`src/rtl/trace_buffer.sv`:
```
// Retire-trace capture buffer: records committed instructions into a circular
// store under continuous, fill-and-stop or PC-trigger modes, then drains oldest-first.
module trace_buffer #(
  parameter int unsigned XLEN  = 32,
  parameter int unsigned DEPTH = 16,
  parameter int unsigned AW    = $clog2(DEPTH)
) (
  input  logic            clk,
  input  logic            rst,
  input  logic            arm,
  input  logic            stop,
  input  logic [1:0]      mode,
  input  logic [XLEN-1:0] trig_pc,
  input  logic [AW-1:0]   post_len,
  input  logic            ret_valid,
  input  logic [XLEN-1:0] ret_pc,
  input  logic [31:0]     ret_instr,
  input  logic [4:0]      ret_rd,
  input  logic [XLEN-1:0] ret_wdata,
  output logic            rd_valid,
  input  logic            rd_ready,
  output logic [XLEN-1:0] rd_pc,
  output logic [31:0]     rd_instr,
  output logic [4:0]      rd_rd,
  output logic [XLEN-1:0] rd_wdata,
  output logic [AW:0]     count,
  output logic [1:0]      state,
  output logic            overflow,
  output logic            triggered
);

  localparam int unsigned CW = AW + 1;
  localparam logic [CW-1:0] FULL = CW'(DEPTH);

  typedef enum logic [1:0] {
    IDLE    = 2'd0,
    CAPTURE = 2'd1,
    POST    = 2'd2,
    FROZEN  = 2'd3
  } state_e;

  typedef struct packed {
    logic [XLEN-1:0] pc;
    logic [31:0]     instr;
    logic [4:0]      rd;
    logic [XLEN-1:0] wdata;
  } entry_t;

  state_e        state_q, state_d;
  logic [1:0]    mode_q, mode_d;
  logic [AW-1:0] wr_ptr_q, wr_ptr_d;
  logic [AW-1:0] rd_ptr_q, rd_ptr_d;
  logic [AW-1:0] post_q, post_d;
  logic [CW-1:0] count_q, count_d;
  logic          overflow_q, overflow_d;
  logic          triggered_q, triggered_d;
  logic          wr_en;
  entry_t        mem_q [DEPTH];
  entry_t        rd_entry;

  // Control and pointer registers
  always_ff @(posedge clk or posedge rst) begin
    if (rst) begin
      state_q     <= IDLE;
      mode_q      <= 2'd0;
      wr_ptr_q    <= '0;
      rd_ptr_q    <= '0;
      post_q      <= '0;
      count_q     <= '0;
      overflow_q  <= 1'b0;
      triggered_q <= 1'b0;
    end else begin
      state_q     <= state_d;
      mode_q      <= mode_d;
      wr_ptr_q    <= wr_ptr_d;
      rd_ptr_q    <= rd_ptr_d;
      post_q      <= post_d;
      count_q     <= count_d;
      overflow_q  <= overflow_d;
      triggered_q <= triggered_d;
    end
  end

  // Trace storage carries no reset; contents are only meaningful behind count
  always_ff @(posedge clk) begin
    if (wr_en) begin
      mem_q[wr_ptr_q] <= '{pc: ret_pc, instr: ret_instr, rd: ret_rd, wdata: ret_wdata};
    end
  end

  always_comb begin
    state_d     = state_q;
    mode_d      = mode_q;
    wr_ptr_d    = wr_ptr_q;
    rd_ptr_d    = rd_ptr_q;
    post_d      = post_q;
    count_d     = count_q;
    overflow_d  = overflow_q;
    triggered_d = triggered_q;
    wr_en       = 1'b0;

    case (state_q)
      IDLE: begin
        if (arm) begin
          state_d     = CAPTURE;
          mode_d      = (mode == 2'd3) ? 2'd0 : mode;
          wr_ptr_d    = '0;
          rd_ptr_d    = '0;
          post_d      = '0;
          count_d     = '0;
          overflow_d  = 1'b0;
          triggered_d = 1'b0;
        end
      end

      CAPTURE, POST: begin
        if (ret_valid) begin
          wr_en    = 1'b1;
          wr_ptr_d = wr_ptr_q + AW'(1);
          if (count_q == FULL) begin
            rd_ptr_d   = rd_ptr_q + AW'(1);
            overflow_d = 1'b1;
          end else begin
            count_d = count_q + CW'(1);
          end
          if (state_q == CAPTURE) begin
            if (mode_q == 2'd1 && count_q == FULL - CW'(1)) begin
              state_d = FROZEN;
            end
            // post_len is AW bits wide, so it never exceeds DEPTH-1 and the trigger entry survives
            if (mode_q == 2'd2 && !triggered_q && ret_pc == trig_pc) begin
              triggered_d = 1'b1;
              post_d      = post_len;
              state_d     = (post_len == '0) ? FROZEN : POST;
            end
          end else begin
            post_d = post_q - AW'(1);
            if (post_q == AW'(1)) begin
              state_d = FROZEN;
            end
          end
        end
        if (stop) begin
          state_d = FROZEN;
        end
      end

      FROZEN: begin
        if (count_q == '0) begin
          state_d = IDLE;
        end else if (rd_ready) begin
          rd_ptr_d = rd_ptr_q + AW'(1);
          count_d  = count_q - CW'(1);
          if (count_q == CW'(1)) begin
            state_d = IDLE;
          end
        end
      end

      default: state_d = IDLE;
    endcase
  end

  assign rd_valid  = (state_q == FROZEN) && (count_q != '0);
  assign rd_entry  = rd_valid ? mem_q[rd_ptr_q] : '0;
  assign rd_pc     = rd_entry.pc;
  assign rd_instr  = rd_entry.instr;
  assign rd_rd     = rd_entry.rd;
  assign rd_wdata  = rd_entry.wdata;
  assign count     = count_q;
  assign state     = state_q;
  assign overflow  = overflow_q;
  assign triggered = triggered_q;

endmodule

```
`config.mk`:
```
export PLATFORM = ihp-sg13g2
export DESIGN_NAME = trace_buffer
export DESIGN_NICKNAME = d
export VERILOG_FILES = /design/src/rtl/trace_buffer.sv
export SDC_FILE = /design/constraint.sdc
export NUM_CORES = 1
export LEC_CHECK = 0
export CAP_MARGIN = 15
export CORE_UTILIZATION = 55
export CTS_CLUSTER_DIAMETER = 100
export DETAILED_ROUTE_END_ITERATION = 16
export DONT_BUFFER_PORTS = 1
export HOLD_SLACK_MARGIN = 0.03
export PLACE_DENSITY = 0.74
export SETUP_SLACK_MARGIN = 0.4
export SLEW_MARGIN = 20
export SYNTH_ARGS = -nofsm -noshare
export SYNTH_HDL_FRONTEND = slang
export SYNTH_SLANG_ARGS = --single-unit
```
`constraint.sdc`:
```
create_clock -name clk -period 2.05 [get_ports clk]
set_input_delay 0.1025 -clock clk [delete_from_list [all_inputs] [get_ports clk]]
set_output_delay 0.1025 -clock clk [all_outputs]
set_load 0.01 [all_outputs]
```
`ihp-sg13g2_excerpts/config.mk`:
```
# Some lines of ihp-sg13g2/config.mk
# The design's config.mk overrides what is set with ?=.
export DONT_USE_CELLS += \
sg13g2_lgcp_1 \
sg13g2_sighold \
sg13g2_slgcp_1 \
sg13g2_dfrbp_2
export CORE_MARGIN ?= 17.5
export PLACE_DENSITY ?= 0.65
export MIN_ROUTING_LAYER    ?= Metal2
export MAX_ROUTING_LAYER    ?= Metal5
```
`ihp-sg13g2_excerpts/tech.lef`:
```
# Some lines of ihp-sg13g2/lef/sg13g2_tech.lef
LAYER Metal2
  TYPE ROUTING ;
  DIRECTION VERTICAL ;
  PITCH 0.48 ;
  WIDTH 0.20 ;
END Metal2
LAYER Metal3
  TYPE ROUTING ;
  DIRECTION HORIZONTAL ;
  PITCH 0.42 ;
  WIDTH 0.20 ;
END Metal3
LAYER Metal4
  TYPE ROUTING ;
  DIRECTION VERTICAL ;
  PITCH 0.48 ;
  WIDTH 0.20 ;
END Metal4
LAYER Metal5
  TYPE ROUTING ;
  DIRECTION HORIZONTAL ;
  PITCH 0.42 ;
  WIDTH 0.20 ;
END Metal5
# Some lines of ihp-sg13g2/lef/sg13g2_stdcell.lef
SITE CoreSite
  CLASS CORE ;
  SIZE 0.48 BY 3.78 ;
END CoreSite
```
`ihp-sg13g2_excerpts/setRC.tcl`:
```
# Some lines of ihp-sg13g2/setRC.tcl
# kohm/um and pF/um, for estimates until the routed wires are extracted.
set_layer_rc -layer Metal2 -resistance 2.53519E-03 -capacitance 1.69121E-04
set_layer_rc -layer Metal3 -resistance 1.54329E-03 -capacitance 1.82832E-04
set_layer_rc -layer Metal4 -resistance 6.31424E-04 -capacitance 1.66454E-04
set_layer_rc -layer Metal5 -resistance 6.84051E-04 -capacitance 8.57431E-05
set_wire_rc -signal -resistance 2.07259E-03 -capacitance 1.73072E-04
set_wire_rc -clock -resistance 2.48603E-03 -capacitance 1.44812E-04
```
`ihp-sg13g2_excerpts/cells.lib`:
```
/* Parts of the Liberty data used for synthesis and timing (excerpt, values as in the source). It
   holds, for a selection of cell families, the type with the most total area after synthesis (run
   1). Some cells of the worst setup path after synthesis (run 1) are included. Delay tables are
   given for some arcs of that path. Further tables are examples, with their first few index points
   only. Other cells, attributes and tables are omitted. */
/* ihp-sg13g2/lib/sg13g2_stdcell_typ_1p20V_25C.lib */
library (sg13g2_stdcell_typ_1p20V_25C) {
  delay_model : table_lookup;
  capacitive_load_unit (1,pf);
  leakage_power_unit : "1pW";
  time_unit : "1ns";
  voltage_unit : "1V";
  nom_temperature : 25;
  nom_voltage : 1.2;
  operating_conditions (sg13g2_stdcell_typ_1p20V_25C) {
    process : 1;
    temperature : 25;
    voltage : 1.2;
  }
  lu_table_template (TIMING_DELAY_7x7ds1) {
    variable_1 : input_net_transition;
    variable_2 : total_output_net_capacitance;
  }
  power_lut_template (passive_POWER_7x1ds1) {
    variable_1 : input_transition_time;
  }
  cell (sg13g2_and2_1) {
    area : 9.072;
    cell_leakage_power : 137.61;
    pin (X) {
      direction : "output";
      function : "(A*B)";
    }
    pin (A) {
      direction : "input";
      capacitance : 0.00254256;
    }
    pin (B) {
      direction : "input";
      capacitance : 0.00253612;
    }
  }
  cell (sg13g2_buf_4) {
    area : 14.5152;
    pin (X) {
      direction : "output";
      function : "A";
      timing () {
        related_pin : "A";
        timing_sense : positive_unate;
        timing_type : combinational;
        cell_fall (TIMING_DELAY_7x7ds1) {
          index_1 ("0.0186, 0.0966, 0.174, 0.3294, 0.6408, 1.263, 2.5074");
          index_2 ("0.001, 0.0936, 0.156, 0.2592, 0.432, 0.72, 1.2");
          values ( \
            "0.0624446, 0.126646, 0.162059, 0.219971, 0.3164, 0.47678, 0.744084", \
            "0.0998451, 0.165055, 0.200625, 0.258456, 0.354944, 0.515315, 0.782426", \
            "0.124525, 0.191821, 0.227359, 0.285247, 0.381483, 0.541902, 0.809068", \
            "0.159644, 0.231784, 0.267445, 0.325087, 0.421314, 0.581694, 0.848629", \
            "0.206049, 0.287523, 0.324136, 0.381138, 0.476863, 0.636349, 0.903047", \
            "0.260422, 0.356317, 0.393672, 0.451581, 0.546171, 0.704788, 0.970741", \
            "0.316414, 0.433542, 0.476436, 0.536923, 0.632485, 0.792146, 1.05667" \
          );
        }
      }
    }
    pin (A) {
      direction : "input";
      capacitance : 0.00370215;
    }
  }
  cell (sg13g2_buf_8) {
    area : 23.5872;
    cell_leakage_power : 692.69;
    pin (X) {
      direction : "output";
      function : "A";
    }
    pin (A) {
      direction : "input";
      capacitance : 0.00856578;
    }
  }
  cell (sg13g2_dfrbpq_1) {
    area : 48.9888;
    cell_leakage_power : 510.516;
    pin (Q) {
      direction : "output";
      function : "IQ";
    }
    pin (CLK) {
      direction : "input";
      capacitance : 0.00276968;
      internal_power () {
        rise_power (passive_POWER_7x1ds1) {
          index_1 ("0.0186, 0.0966");
          values ( \
            "0.0110468, 0.0106605" \
          );
        }
      }
    }
    pin (D) {
      direction : "input";
      capacitance : 0.00141962;
    }
    pin (RESET_B) {
      direction : "input";
      capacitance : 0.00508666;
    }
    ff (IQ,IQN) {
      clear : "RESET_B'";
      clocked_on : "CLK";
      next_state : "D";
    }
  }
  cell (sg13g2_mux2_1) {
    area : 18.144;
    cell_leakage_power : 246.339;
    pin (X) {
      direction : "output";
      function : "(!S*A0)+(S*A1)";
    }
    pin (A0) {
      direction : "input";
      capacitance : 0.00278055;
    }
    pin (A1) {
      direction : "input";
      capacitance : 0.00288461;
    }
    pin (S) {
      direction : "input";
      capacitance : 0.00505031;
    }
  }
  cell (sg13g2_nand4_1) {
    area : 10.8864;
    pin (Y) {
      direction : "output";
      function : "!(A*B*C*D)";
      timing () {
        related_pin : "D";
        timing_sense : negative_unate;
        timing_type : combinational;
        cell_fall (TIMING_DELAY_7x7ds1) {
          index_1 ("0.0186, 0.0966, 0.174, 0.3294, 0.6408, 1.263, 2.5074");
          index_2 ("0.001, 0.0234, 0.039, 0.0648, 0.108, 0.18, 0.3");
          values ( \
            "0.0829563, 0.26089, 0.383439, 0.585524, 0.924268, 1.4886, 2.429", \
            "0.108794, 0.289985, 0.412895, 0.615797, 0.954387, 1.51909, 2.45905", \
            "0.1265, 0.313436, 0.436884, 0.639755, 0.978807, 1.54337, 2.48389", \
            "0.15249, 0.354015, 0.480567, 0.684932, 1.02435, 1.58912, 2.53059", \
            "0.187634, 0.422377, 0.557601, 0.77073, 1.11463, 1.68012, 2.62139", \
            "0.228723, 0.531543, 0.685669, 0.918641, 1.28188, 1.86062, 2.80524", \
            "0.284925, 0.693449, 0.885356, 1.15815, 1.56272, 2.18255, 3.1595" \
          );
        }
      }
    }
    pin (A) {
      direction : "input";
      capacitance : 0.00287103;
    }
    pin (B) {
      direction : "input";
      capacitance : 0.00301034;
    }
    pin (C) {
      direction : "input";
      capacitance : 0.00302907;
    }
    pin (D) {
      direction : "input";
      capacitance : 0.00299934;
    }
  }
}
```
Cells and area after synthesis (run 1), for the excerpt's cell types
Cells by type
  dfrbpq_1: count 1639, total area 80292.6 um2
  mux2_1: count 1710, total area 31026.2 um2
  buf_8: count 134, total area 3160.7 um2
  and2_1: count 97, total area 880.0 um2
  buf_4: count 58, total area 841.9 um2
  nand4_1: count 7, total area 76.2 um2
  other types (32): count 1274, total area 25416.5 um2
  all cells: count 4919, total area 141694.2 um2

Cell delays on the worst setup path before layout (run 1)
OpenSTA, ideal clock, no wires.
Start of the path
  kind: register to register
  clock arrival at the launching flip-flop: 0.0000 ns
Arc by arc
  dfrbpq_1: timing arc CLK to Q, transitions rise to rise, input transition 0.0000 ns, fanout 2, load 0.0187 pF, arc delay 0.1988 ns
  buf_8: timing arc A to X, transitions rise to rise, input transition 0.0851 ns, fanout 8, load 0.0274 pF, arc delay 0.0986 ns
  nor2b_2: timing arc B_N to Y, transitions rise to rise, input transition 0.0300 ns, fanout 1, load 0.0087 pF, arc delay 0.1069 ns
  buf_8: timing arc A to X, transitions rise to rise, input transition 0.0551 ns, fanout 10, load 0.0330 pF, arc delay 0.0862 ns
  or2_2: timing arc B to X, transitions rise to rise, input transition 0.0314 ns, fanout 1, load 0.0087 pF, arc delay 0.0812 ns
  buf_8: timing arc A to X, transitions rise to rise, input transition 0.0324 ns, fanout 4, load 0.0125 pF, arc delay 0.0670 ns
  nand4_1: timing arc D to Y, transitions rise to fall, input transition 0.0205 ns, fanout 1, load 0.0036 pF, arc delay 0.1038 ns
  buf_4: timing arc A to X, transitions fall to fall, input transition 0.0836 ns, fanout 4, load 0.0230 pF, arc delay 0.1090 ns
  nor3_2: timing arc C to Y, transitions fall to rise, input transition 0.0343 ns, fanout 1, load 0.0087 pF, arc delay 0.0861 ns
  buf_8: timing arc A to X, transitions rise to rise, input transition 0.0966 ns, fanout 4, load 0.0435 pF, arc delay 0.1106 ns
  buf_16: timing arc A to X, transitions rise to rise, input transition 0.0380 ns, fanout 8, load 0.1264 pF, arc delay 0.0903 ns
  buf_16: timing arc A to X, transitions rise to rise, input transition 0.0457 ns, fanout 10, load 0.0510 pF, arc delay 0.0790 ns
  mux2_1: timing arc S to X, transitions rise to fall, input transition 0.0278 ns, fanout 1, load 0.0014 pF, arc delay 0.1438 ns
End of the path
  arrival: 1.3613 ns
  required time: 1.9277 ns
  setup slack: 0.5664 ns

==> results of run 1 <==
where the power goes:
group	total, W	internal (W)	switching (W)
clock network	0.0289	0.0191	0.00975
registers	0.0652	0.0608	0.00447
logic	0.0323	0.0210	0.0113
kinds of logic (layout without fill, tap and decap cells):
logic type | Yosys count | after routing | synth area share (%)
AOI/OAI and AO/OA | 201 | 201 | 1.41
xor gates and xnor gates | 36 | 36 | 0.369
buffers and inverters | 599 | 1445 | 6.29
DFF | 1639 | 1639 | 56.7
muxes | 2133 | 2133 | 33.3
other | 1 | 1616 | 0.00512
and+or+nand+nor | 310 | 310 | 2.00
area by class of cell:
| class | instances | area [um2] |
|---|---|---|
| flip-flops and latches | 1639 | 80300 |
| clock inverters | 2 | 18.1 |
| clock buffers | 270 | 12200 |
| repair buffers | 1152 | 17200 |
| tie cells | 1616 | 11700 |
| fillers | 10200 | 80300 |
| multi-input cells | 2680 | 52900 |
| inverters | 21 | 132 |
through the flow:
stage / hold WS, ns / setup WS, ns / utilization, % / total power, W / std cells
global placement: 0.228 / 0.0349 / 59.4 / 0.0924 / 6588
detailed placement: 0.228 / 0.0342 / 59.4 / 0.0931 / 6588
floorplan: 0.208 / 0.566 / - / 0.0867 / 6534
global route: 0.0410 / -0.119 / 68.5 / 0.131 / 7380
finish: 0.175 / 0.0664 / 68.5 / 0.126 / 7380
CTS: 0.0815 / 0.0154 / 65.9 / 0.124 / 7020
layer usage:
metal,GRT usage (%),wire length (um),vias to the layer above
Metal1,-,-,23200
Metal2,26.0,142000,20900
Metal3,19.4,127000,575
Metal4,0.130,4540,30
Metal5,0,201,-
sequential cells by signal, indices dropped and copies added (netlist names), 2 cells and up:
register / cells
mem_q: 1616
count: 5
post_q: 4
rd_ptr_q: 4
wr_ptr_q: 4
mode_q: 2
state: 2
worst max-delay path, delay by kind of cell, from the launching register on:
kind / cells / cell delay [ns]
buffers and inverters: 6 / 0.56
DFF: 1 / 0.28
muxes: 2 / 0.47
and+or+nand+nor: 1 / 0.12
layout by cell type (no fill, tap or decap), types with 61 or more instances in the layout:
cell type      instances
buf_4                 88
buf_1                516
and2_2                69
a21oi_1               61
o21ai_1               68
buf_16               382
dfrbpq_1            1626
mux2_1              1710
dlygate4sd3_1        114
mux4_1               423
buf_2                161
buf_8                161
tiehi               1616
what timing repair did:
| item | in CTS | in global routing |
|---|---|---|
| resized for setup | 319 | 409 |
| setup buffers | 46 | 147 |
| pin swaps | 22 | 87 |
| hold endpoints to repair | 1644 | 0 |
| hold buffers | 114 | 0 |
| endpoints found under the setup margin | 1403 | 1676 |
path summary, 6_finish.rpt:
check,to,slack (ns),start,cells after the start
max,rd_pc[12],0.07,rd_ptr_q[2],9
min,mem_q[15][35],0.17,ret_rd[3],2
max reg2reg,state[0],0.10,count[1],19
min reg2reg,mem_q[4][64],0.31,mem_q[4][64],1
max in group asynchronous,count[1],1.08,rst,4
min in group asynchronous,triggered,0.43,rst,2
==> results.yml, run 1 <==
outcome:
  status: "finished, violations left"
  violations: "max-fanout violations"
timing:
  fmax_ghz: 0.504
  slew_headroom_pct: 79.1
  slew_viol_final: 0
  rsz0062_at_grt: "true"
  min_period_over_period_pct: 96.8
  final-hold-violation-count: 0
  setup_violations: 0
  worst_slew_pin_slew_ns: 0.525
  setup_tns_ns: 0
  fanout_violations: 1
  fin_skew_ns: 0.0113
  min_period_ns: 1.98
layout:
  n_antenna_cell: 0
  final_cell_area_um2: 175000
  layout-drive-gt1-share_pct: 12.8
  nets: 7510
  syn_to_final_growth_pct: 23.2
critical_path:
  critPathKind: "reg -> out"
  path_common_cell: "buf_16"
  worstPathArrival_ns: 1.88
  start_kind: "register"
  crit_chain: "buf_16, buf_16, buf_1, buf_8, buf_16, buf_16, mux4_1, mux4_1, and2_2"
  cp.required_ns: 1.95
  slowest_stage: "dfrbpq_2"
  crit_path_end_kind: "output pin"
  critPathMaxFanout: 8
  slowest_delay_ns: 0.28
placement:
  port_buffers: 0
  hpwlAfterDp_um: 189000
  dpl_cell_area_um2: 151000
  gp_congestion: 0.497
yosys:
  synth_seq_area_share_pct: 56.7
  yosysTopAreaCellShare_pct: 56.7
  synth_cell_type_count: 38
  synth_area_leader_cell: "dfrbpq_1"
  synth_ff_type: "dfrbpq_1"
  yosys-top-cells-count: "mux2_1 (1710), dfrbpq_1 (1639), mux4_1 (423), buf_1 (248), buf_8 (134)"
  yosysWarnings: 1
  synth.cell_area_um2: 142000
  ys_top_cells_by_area: "dfrbpq_1 (57%), mux2_1 (22%), mux4_1 (11%)"
  synth.avg_cell_area_um2: 28.8
  synthCells: 4919
  synth_seq_cells: 1639
  synth.most_common_cell: "mux2_1"
clocking:
  clkLatencyLatePin_ns: 0.45
  numCtsBuffers: 255
  cts_root_buffer: "buf_16"
  clk_pin_slew_ns: 0.03
  cts.sinks: 1639
  cts_tree: "done"
  ctsLongestPathBuffers: 4
  htreeDepth: 5
die:
  n_tap_cell: 0
  initial_core_util_pct: 55.6
  rows: 133
  die-height_um: 543
  io_pins: 256
  die_w_um: 543
  core_um2: 255000
  die_area_um2: 294000
hold_path:
  hp-class: "in -> reg"
drt:
  viasPerCell: 6.05
  wl_per_cell_um: 37.1
  routed_wl_um: 274000
  first_pass_iters: 5
  final_antenna_net_count: 0
  drt_drc_violations_left: 0
  drt_iter0_markers: 2114
  dr_total_vias: 44600
grt:
  grt_max_degree: 17
  antenna_found_initial: 10
  grt_use_total_pct: 11.3
  grt-ovfl-total: 0
  grt_pass1_wl_um: 387000
  grt_pass1_vias: 47900
job:
  maxCapViolCount: 0
power:
  p_leak_nw: 6590
  vdd_drop_max_uv: 12700
  p_per_area_nw_per_um2: 724
(Power assumes the default switching activity.)
==> run 2, diff against run 1 <==
Settings changed: CELL_PAD_IN_SITES_DETAIL_PLACEMENT from default to 0, CELL_PAD_IN_SITES_GLOBAL_PLACEMENT from default to 1, PLACE_DENSITY 0.74 to default, PLACE_DENSITY_LB_ADDON from default to 0.1.
==> results.yml, run 2 (synthesis results as in run 1) <==
outcome:
  status: "finished, violations left"
  violations: "max-fanout violations"
power:
  p_sw_w: 0.0251
  power.share.combinational_pct: 25.3
  p_sw_share_pct: 20.0
  internal_power_w: 0.100
  p_leak_nw: 6650
  seq_power_share_pct: 51.9
  vdd_drop_max_uv: 17700
  p_per_area_nw_per_um2: 730
  p_clk_share_pct: 22.8
  fin_total_pwr_w: 0.126
drt:
  dr_total_vias: 43700
  final_antenna_net_count: 0
  routed_wl_um: 270000
  viasPerCell: 6.01
  drt_iter0_markers: 1778
  first_pass_iters: 5
  drt_drc_violations_left: 0
  wl_per_cell_um: 37.1
timing:
  final-hold-violation-count: 0
  worst_slack_ns: 0.176
  min_period_over_period_pct: 91.4
  slew_viol_final: 0
  rsz0062_at_grt: "true"
  worst_slew_pin_slew_ns: 0.516
  fmax_ghz: 0.534
  setup_violations: 0
  fin_skew_ns: 0.00926
  setup_tns_ns: 0
  slew_headroom_pct: 79.4
  holdWs_ns: 0.169
  min_period_ns: 1.87
  fanout_violations: 1
job:
  maxCapViolCount: 0
layout:
  final_cells: 7268
  max_flop_register: "mem_q"
  final_cell_mix: "mux2_1 (1710), dfrbpq_1 (1631), tiehi (1616)"
  largest_reg_flops: 1616
  layout-drive-gt1-share_pct: 12.4
  nets: 7394
  syn_to_final_growth_pct: 21.5
  layout_commonest_cell: "mux2_1"
  fillers: 10600
grt:
  grt_pass1_wl_um: 384000
  grt_use_total_pct: 11.2
  grt-ovfl-total: 0
  antenna_found_initial: 11
  grt_pass1_vias: 47300
  grt_max_degree: 17
critical_path:
  cp.required_ns: 1.95
  critPathKind: "reg -> out"
  critPathMaxFanout: 8
  crit_path_end_kind: "output pin"
  start_kind: "register"
  worstPathArrival_ns: 1.77
clocking:
  cts_root_buffer: "buf_16"
  htreeDepth: 5
  clk_pin_slew_ns: 0.02
  cts.sinks: 1639
  clkLatencyLatePin_ns: 0.45
  numCtsBuffers: 254
  ctsLongestPathBuffers: 4
  cts_tree: "done"
placement:
  hpwlAfterDp_um: 190000
  place_worst_setup_slack_ns: -0.0932
  port_buffers: 0
  dp.cells: 6574
  gp_congestion: 0.498
hold_path:
  hp-class: "in -> reg"
die:
  core_um2: 255000
  die_w_um: 543
  die-height_um: 543
  io_pins: 256
  die_area_um2: 294000
  n_tap_cell: 0
  initial_core_util_pct: 55.6
  rows: 133
run 2: cell type report:
type | instances | area (um2) | area share [%]
Timing Repair Buffer | 1037 | 14900 | 8.68
Clock inverter | 1 | 5.44 | 0.00316
Clock buffer | 267 | 12100 | 7.04
Antenna cell | 7 | 38.1 | 0.0221
Multi-Input combinational cell | 2680 | 52800 | 30.7
Tie cell | 1616 | 11700 | 6.82
Sequential cell | 1639 | 80300 | 46.7
Inverter | 21 | 122 | 0.0706
run 2: stage by stage:
| stage | instance area (um2) | utilization (%) |
|---|---|---|
| detailed placement | 151000 | 59.2 |
| floorplan | 153000 | - |
| CTS | 168000 | 65.8 |
| global route | 172000 | 67.5 |
| global placement | 151000 | 59.2 |
| finish | 172000 | 67.5 |
run 2: timing repair:
action,CTS,global route
cloned,0,0
setup buffers,31,59
pin swaps,48,64
endpoints found under the setup margin,1354,1530
resized for setup,425,264
hold buffers,114,3
endpoints found under the hold margin,1648,6
run 2: per-layer routing:
metal	vias to the layer above	track usage (%)	wire, um
Metal5	-	0	67
Metal3	382	19.5	128000
Metal1	22900	-	-
Metal2	20400	25.8	139000
Metal4	10	0.0364	3460
run 2: worst paths after layout:
check | start | slack (ns) | end | depth (start not counted)
worst max-delay path | rd_ptr_q[0] | 0.18 | rd_instr[17] | 8
worst min-delay path | ret_valid | 0.17 | post_q[0] | 4
worst max register to register | state[1] | 0.32 | mem_q[6][92] | 8
worst min register to register | mem_q[0][36] | 0.31 | mem_q[0][36] | 1
max in group asynchronous | rst | 1.19 | wr_ptr_q[2] | 4
min in group asynchronous | rst | 0.37 | rd_ptr_q[0] | 2
run 2: power by group through the flow:
stage,combinational [W],sequential [W],clock [W]
6_report,0.0317,0.0652,0.0287
3_3_place_gp,0.0268,0.0653,0
2_1_floorplan,0.0231,0.0636,0
3_5_place_dp,0.0271,0.0656,0
5_1_grt,0.0337,0.0661,0.0299
4_1_cts,0.0297,0.0652,0.0288
run 2: worst max-delay path, stage by stage, from the launching register on:
cell and delay, ns:
dfrbpq_2 0.26, nor2b_2 0.18, buf_1 0.12, buf_8 0.10, a221oi_1 0.10, nand2b_1 0.11
a221oi_1 0.16, buf_2 0.18, buf_4 0.12
==> run 3, diff against run 2 <==
Settings changed: ABC_AREA from default to 1, CORE_UTILIZATION 55 to 51.
==> results.yml, run 3 <==
outcome:
  status: "finished, violations left"
  violations: "max-fanout violations"
critical_path:
  critPathMaxFanout: 7
  cp.required_ns: 1.95
  slowest_stage: "dfrbpq_2"
  critPathKind: "reg -> out"
  reg2reg_from: "state[0]"
  reg2reg_slack_ns: 0.29
  r2r_end: "mem_q[13][32]"
  path_common_cell: "buf_8"
  worstPathArrival_ns: 1.81
  crit_path_end_kind: "output pin"
  crit_chain: "buf_8, buf_8, buf_2, buf_8, buf_8, buf_16, buf_8, nor2_1, a21oi_1, o21ai_1, a221oi_1, nor3_2, buf_2"
  r2r_cells: 14
  slowest_delay_ns: 0.25
  start_kind: "register"
timing:
  min_period_ns: 1.91
  final-hold-violation-count: 0
  min_period_over_period_pct: 93.1
  holdWs_ns: 0.107
  slew_viol_final: 0
  rsz0062_at_grt: "true"
  fin_skew_ns: 0.0115
  fanout_violations: 1
  setup_violations: 0
  slew_headroom_pct: 86.2
  worst_slew_pin_slew_ns: 0.347
  setup_tns_ns: 0
  fmax_ghz: 0.524
hold_path:
  hp-class: "in -> reg"
  min_from: "trig_pc[5]"
  min_to: "triggered"
  min_path_cells: 7
die:
  rows: 140
  initial_core_util_pct: 51.5
  n_tap_cell: 0
  core_um2: 282000
  die-height_um: 569
  die_area_um2: 324000
  die_w_um: 569
  io_pins: 256
grt:
  grt.busiest_layer: "Metal2"
  antenna_found_initial: 4
  grt_use_total_pct: 13.0
  grt_pass1_vias: 68800
  grtUsagemetal2_pct: 30.1
  grt_pass1_wl_um: 505000
  grt_max_degree: 17
  grt_use_metal4_pct: 0.159
  grt-ovfl-total: 0
  use_metal3_pct: 22.5
yosys:
  synth.avg_cell_area_um2: 16.2
  synth_mux_area_share_pct: 0.961
  synth_area_leader_cell: "dfrbpq_1"
  synth_xor_area_share_pct: 0.309
  synth_ff_type: "dfrbpq_1"
  synth_comb_area_leader: "simple AND/OR/NAND/NOR gates"
  yosysTopAreaCellShare_pct: 55.2
  synth.most_common_cell: "o21ai_1"
  synth_cell_type_count: 31
  yosysWarnings: 1
  ys_top_cells_by_area: "dfrbpq_1 (55%), o21ai_1 (12%), nand2_1 (8.9%)"
  synth-simple-area-share_pct: 18.8
  synthCells: 9000
  synth_seq_cells: 1639
  yosys-top-cells-count: "o21ai_1 (1990), nand2_1 (1773), dfrbpq_1 (1639), nand2b_1 (771), nand3_1 (624)"
  synth_compound_area_share_pct: 16.8
  synth.cell_area_um2: 145000
  synth_seq_area_share_pct: 55.2
power:
  fin_total_pwr_w: 0.129
  vdd_drop_max_uv: 40900
  p_leak_nw: 7350
  p_per_area_nw_per_um2: 693
clocking:
  clkLatencyLatePin_ns: 0.45
  cts_root_buffer: "buf_16"
  clk_pin_slew_ns: 0.02
  numCtsBuffers: 254
  cts.sinks: 1639
  htreeDepth: 5
  ctsLongestPathBuffers: 4
  cts_tree: "done"
placement:
  hpwlAfterDp_um: 254000
  port_buffers: 0
  dpl_cell_area_um2: 161000
  gp_congestion: 0.521
layout:
  layout-drive-gt1-share_pct: 11.3
  max_flop_register: "mem_q"
  layout_commonest_cell: "o21ai_1"
  final_cell_area_um2: 186000
  largest_reg_flops: 1616
  final_cell_mix: "o21ai_1 (1990), nand2_1 (1754), dfrbpq_1 (1630)"
  nets: 11900
  post-route-util_pct: 65.9
  syn_to_final_growth_pct: 27.9
job:
  maxCapViolCount: 0
drt:
  drt_drc_violations_left: 0
  routed_wl_um: 341000
  dr_total_vias: 68200
  drt_iter0_markers: 3620
  final_antenna_net_count: 0
  first_pass_iters: 5
  wl_per_cell_um: 28.9
  viasPerCell: 5.77
==> run 3: repair_timing <==
item	in CTS	in global routing
resized for setup	722	657
hold endpoints to repair	1046	2
pin swaps	108	230
setup endpoints to repair	1619	1684
setup buffers	27	93
hold buffers	140	2
==> run 3: worst max-delay path: cells and delay by family, from the launching register on <==
kind	cells	cell delay, ns
AOI/OAI and AO/OA	3	0.20
buffers and inverters	8	0.70
DFF	1	0.25
and+or+nand+nor	2	0.21
==> run 3: metrics by stage <==
stage               cells  setup slack [ns]
floorplan           10600             0.655
global placement    11300            0.0615
detailed placement  11300           -0.0945
CTS                 11700            0.0250
global route        11800           -0.0507
finish              11800             0.142
==> run 3: kinds of logic after synthesis <==
kind of cell,Yosys count
AOI/OAI and AO/OA,2632
xor gates and xnor gates,31
buffers and inverters,1252
DFF,1639
muxes,77
other,1
and+or+nand+nor,3368
==> run 3: power breakdown <==
group | switching [W] | internal (W) | total (W)
Sequential | 0.00350 | 0.0579 | 0.0614
Combinational | 0.0201 | 0.0185 | 0.0386
Clock | 0.00985 | 0.0189 | 0.0288
Total | 0.0335 | 0.0953 | 0.129
==> run 3: layout make-up <==
class / instances / area [um2]
flip-flops and latches: 1639 / 80300
diodes: 1 / 5.44
clock buffers: 267 / 12100
inverters: 425 / 2370
fillers: 13700 / 96200
clock inverters: 1 / 5.44
multi-input cells: 6108 / 54600
repair buffers: 1746 / 24900
tie cells: 1616 / 11700
==> run 3: metal layers <==
metal	wire, um	part of all wire, %	up-vias
Metal5	70	0.020	-
Metal4	9260	2.7	11
Metal3	159000	47	1334
Metal2	173000	51	31600
Metal1	-	-	35200
==> run 3: worst max path at each step <==
| stage | startpoint | end | slack (ns) |
|---|---|---|---|
| after global routing | rd_ptr_q[2] | rd_pc[21] | -0.05 |
| after detailed placement | state[0] | mem_q[12][58] | -0.09 |
| after global placement | rd_ptr_q[0] | rd_instr[31] | 0.06 |
| after CTS | rd_ptr_q[2] | rd_rd[0] | 0.02 |
| final | rd_ptr_q[2] | rd_pc[10] | 0.14 |
| after floorplan | state[1] | mem_q[10][96] | 0.65 |
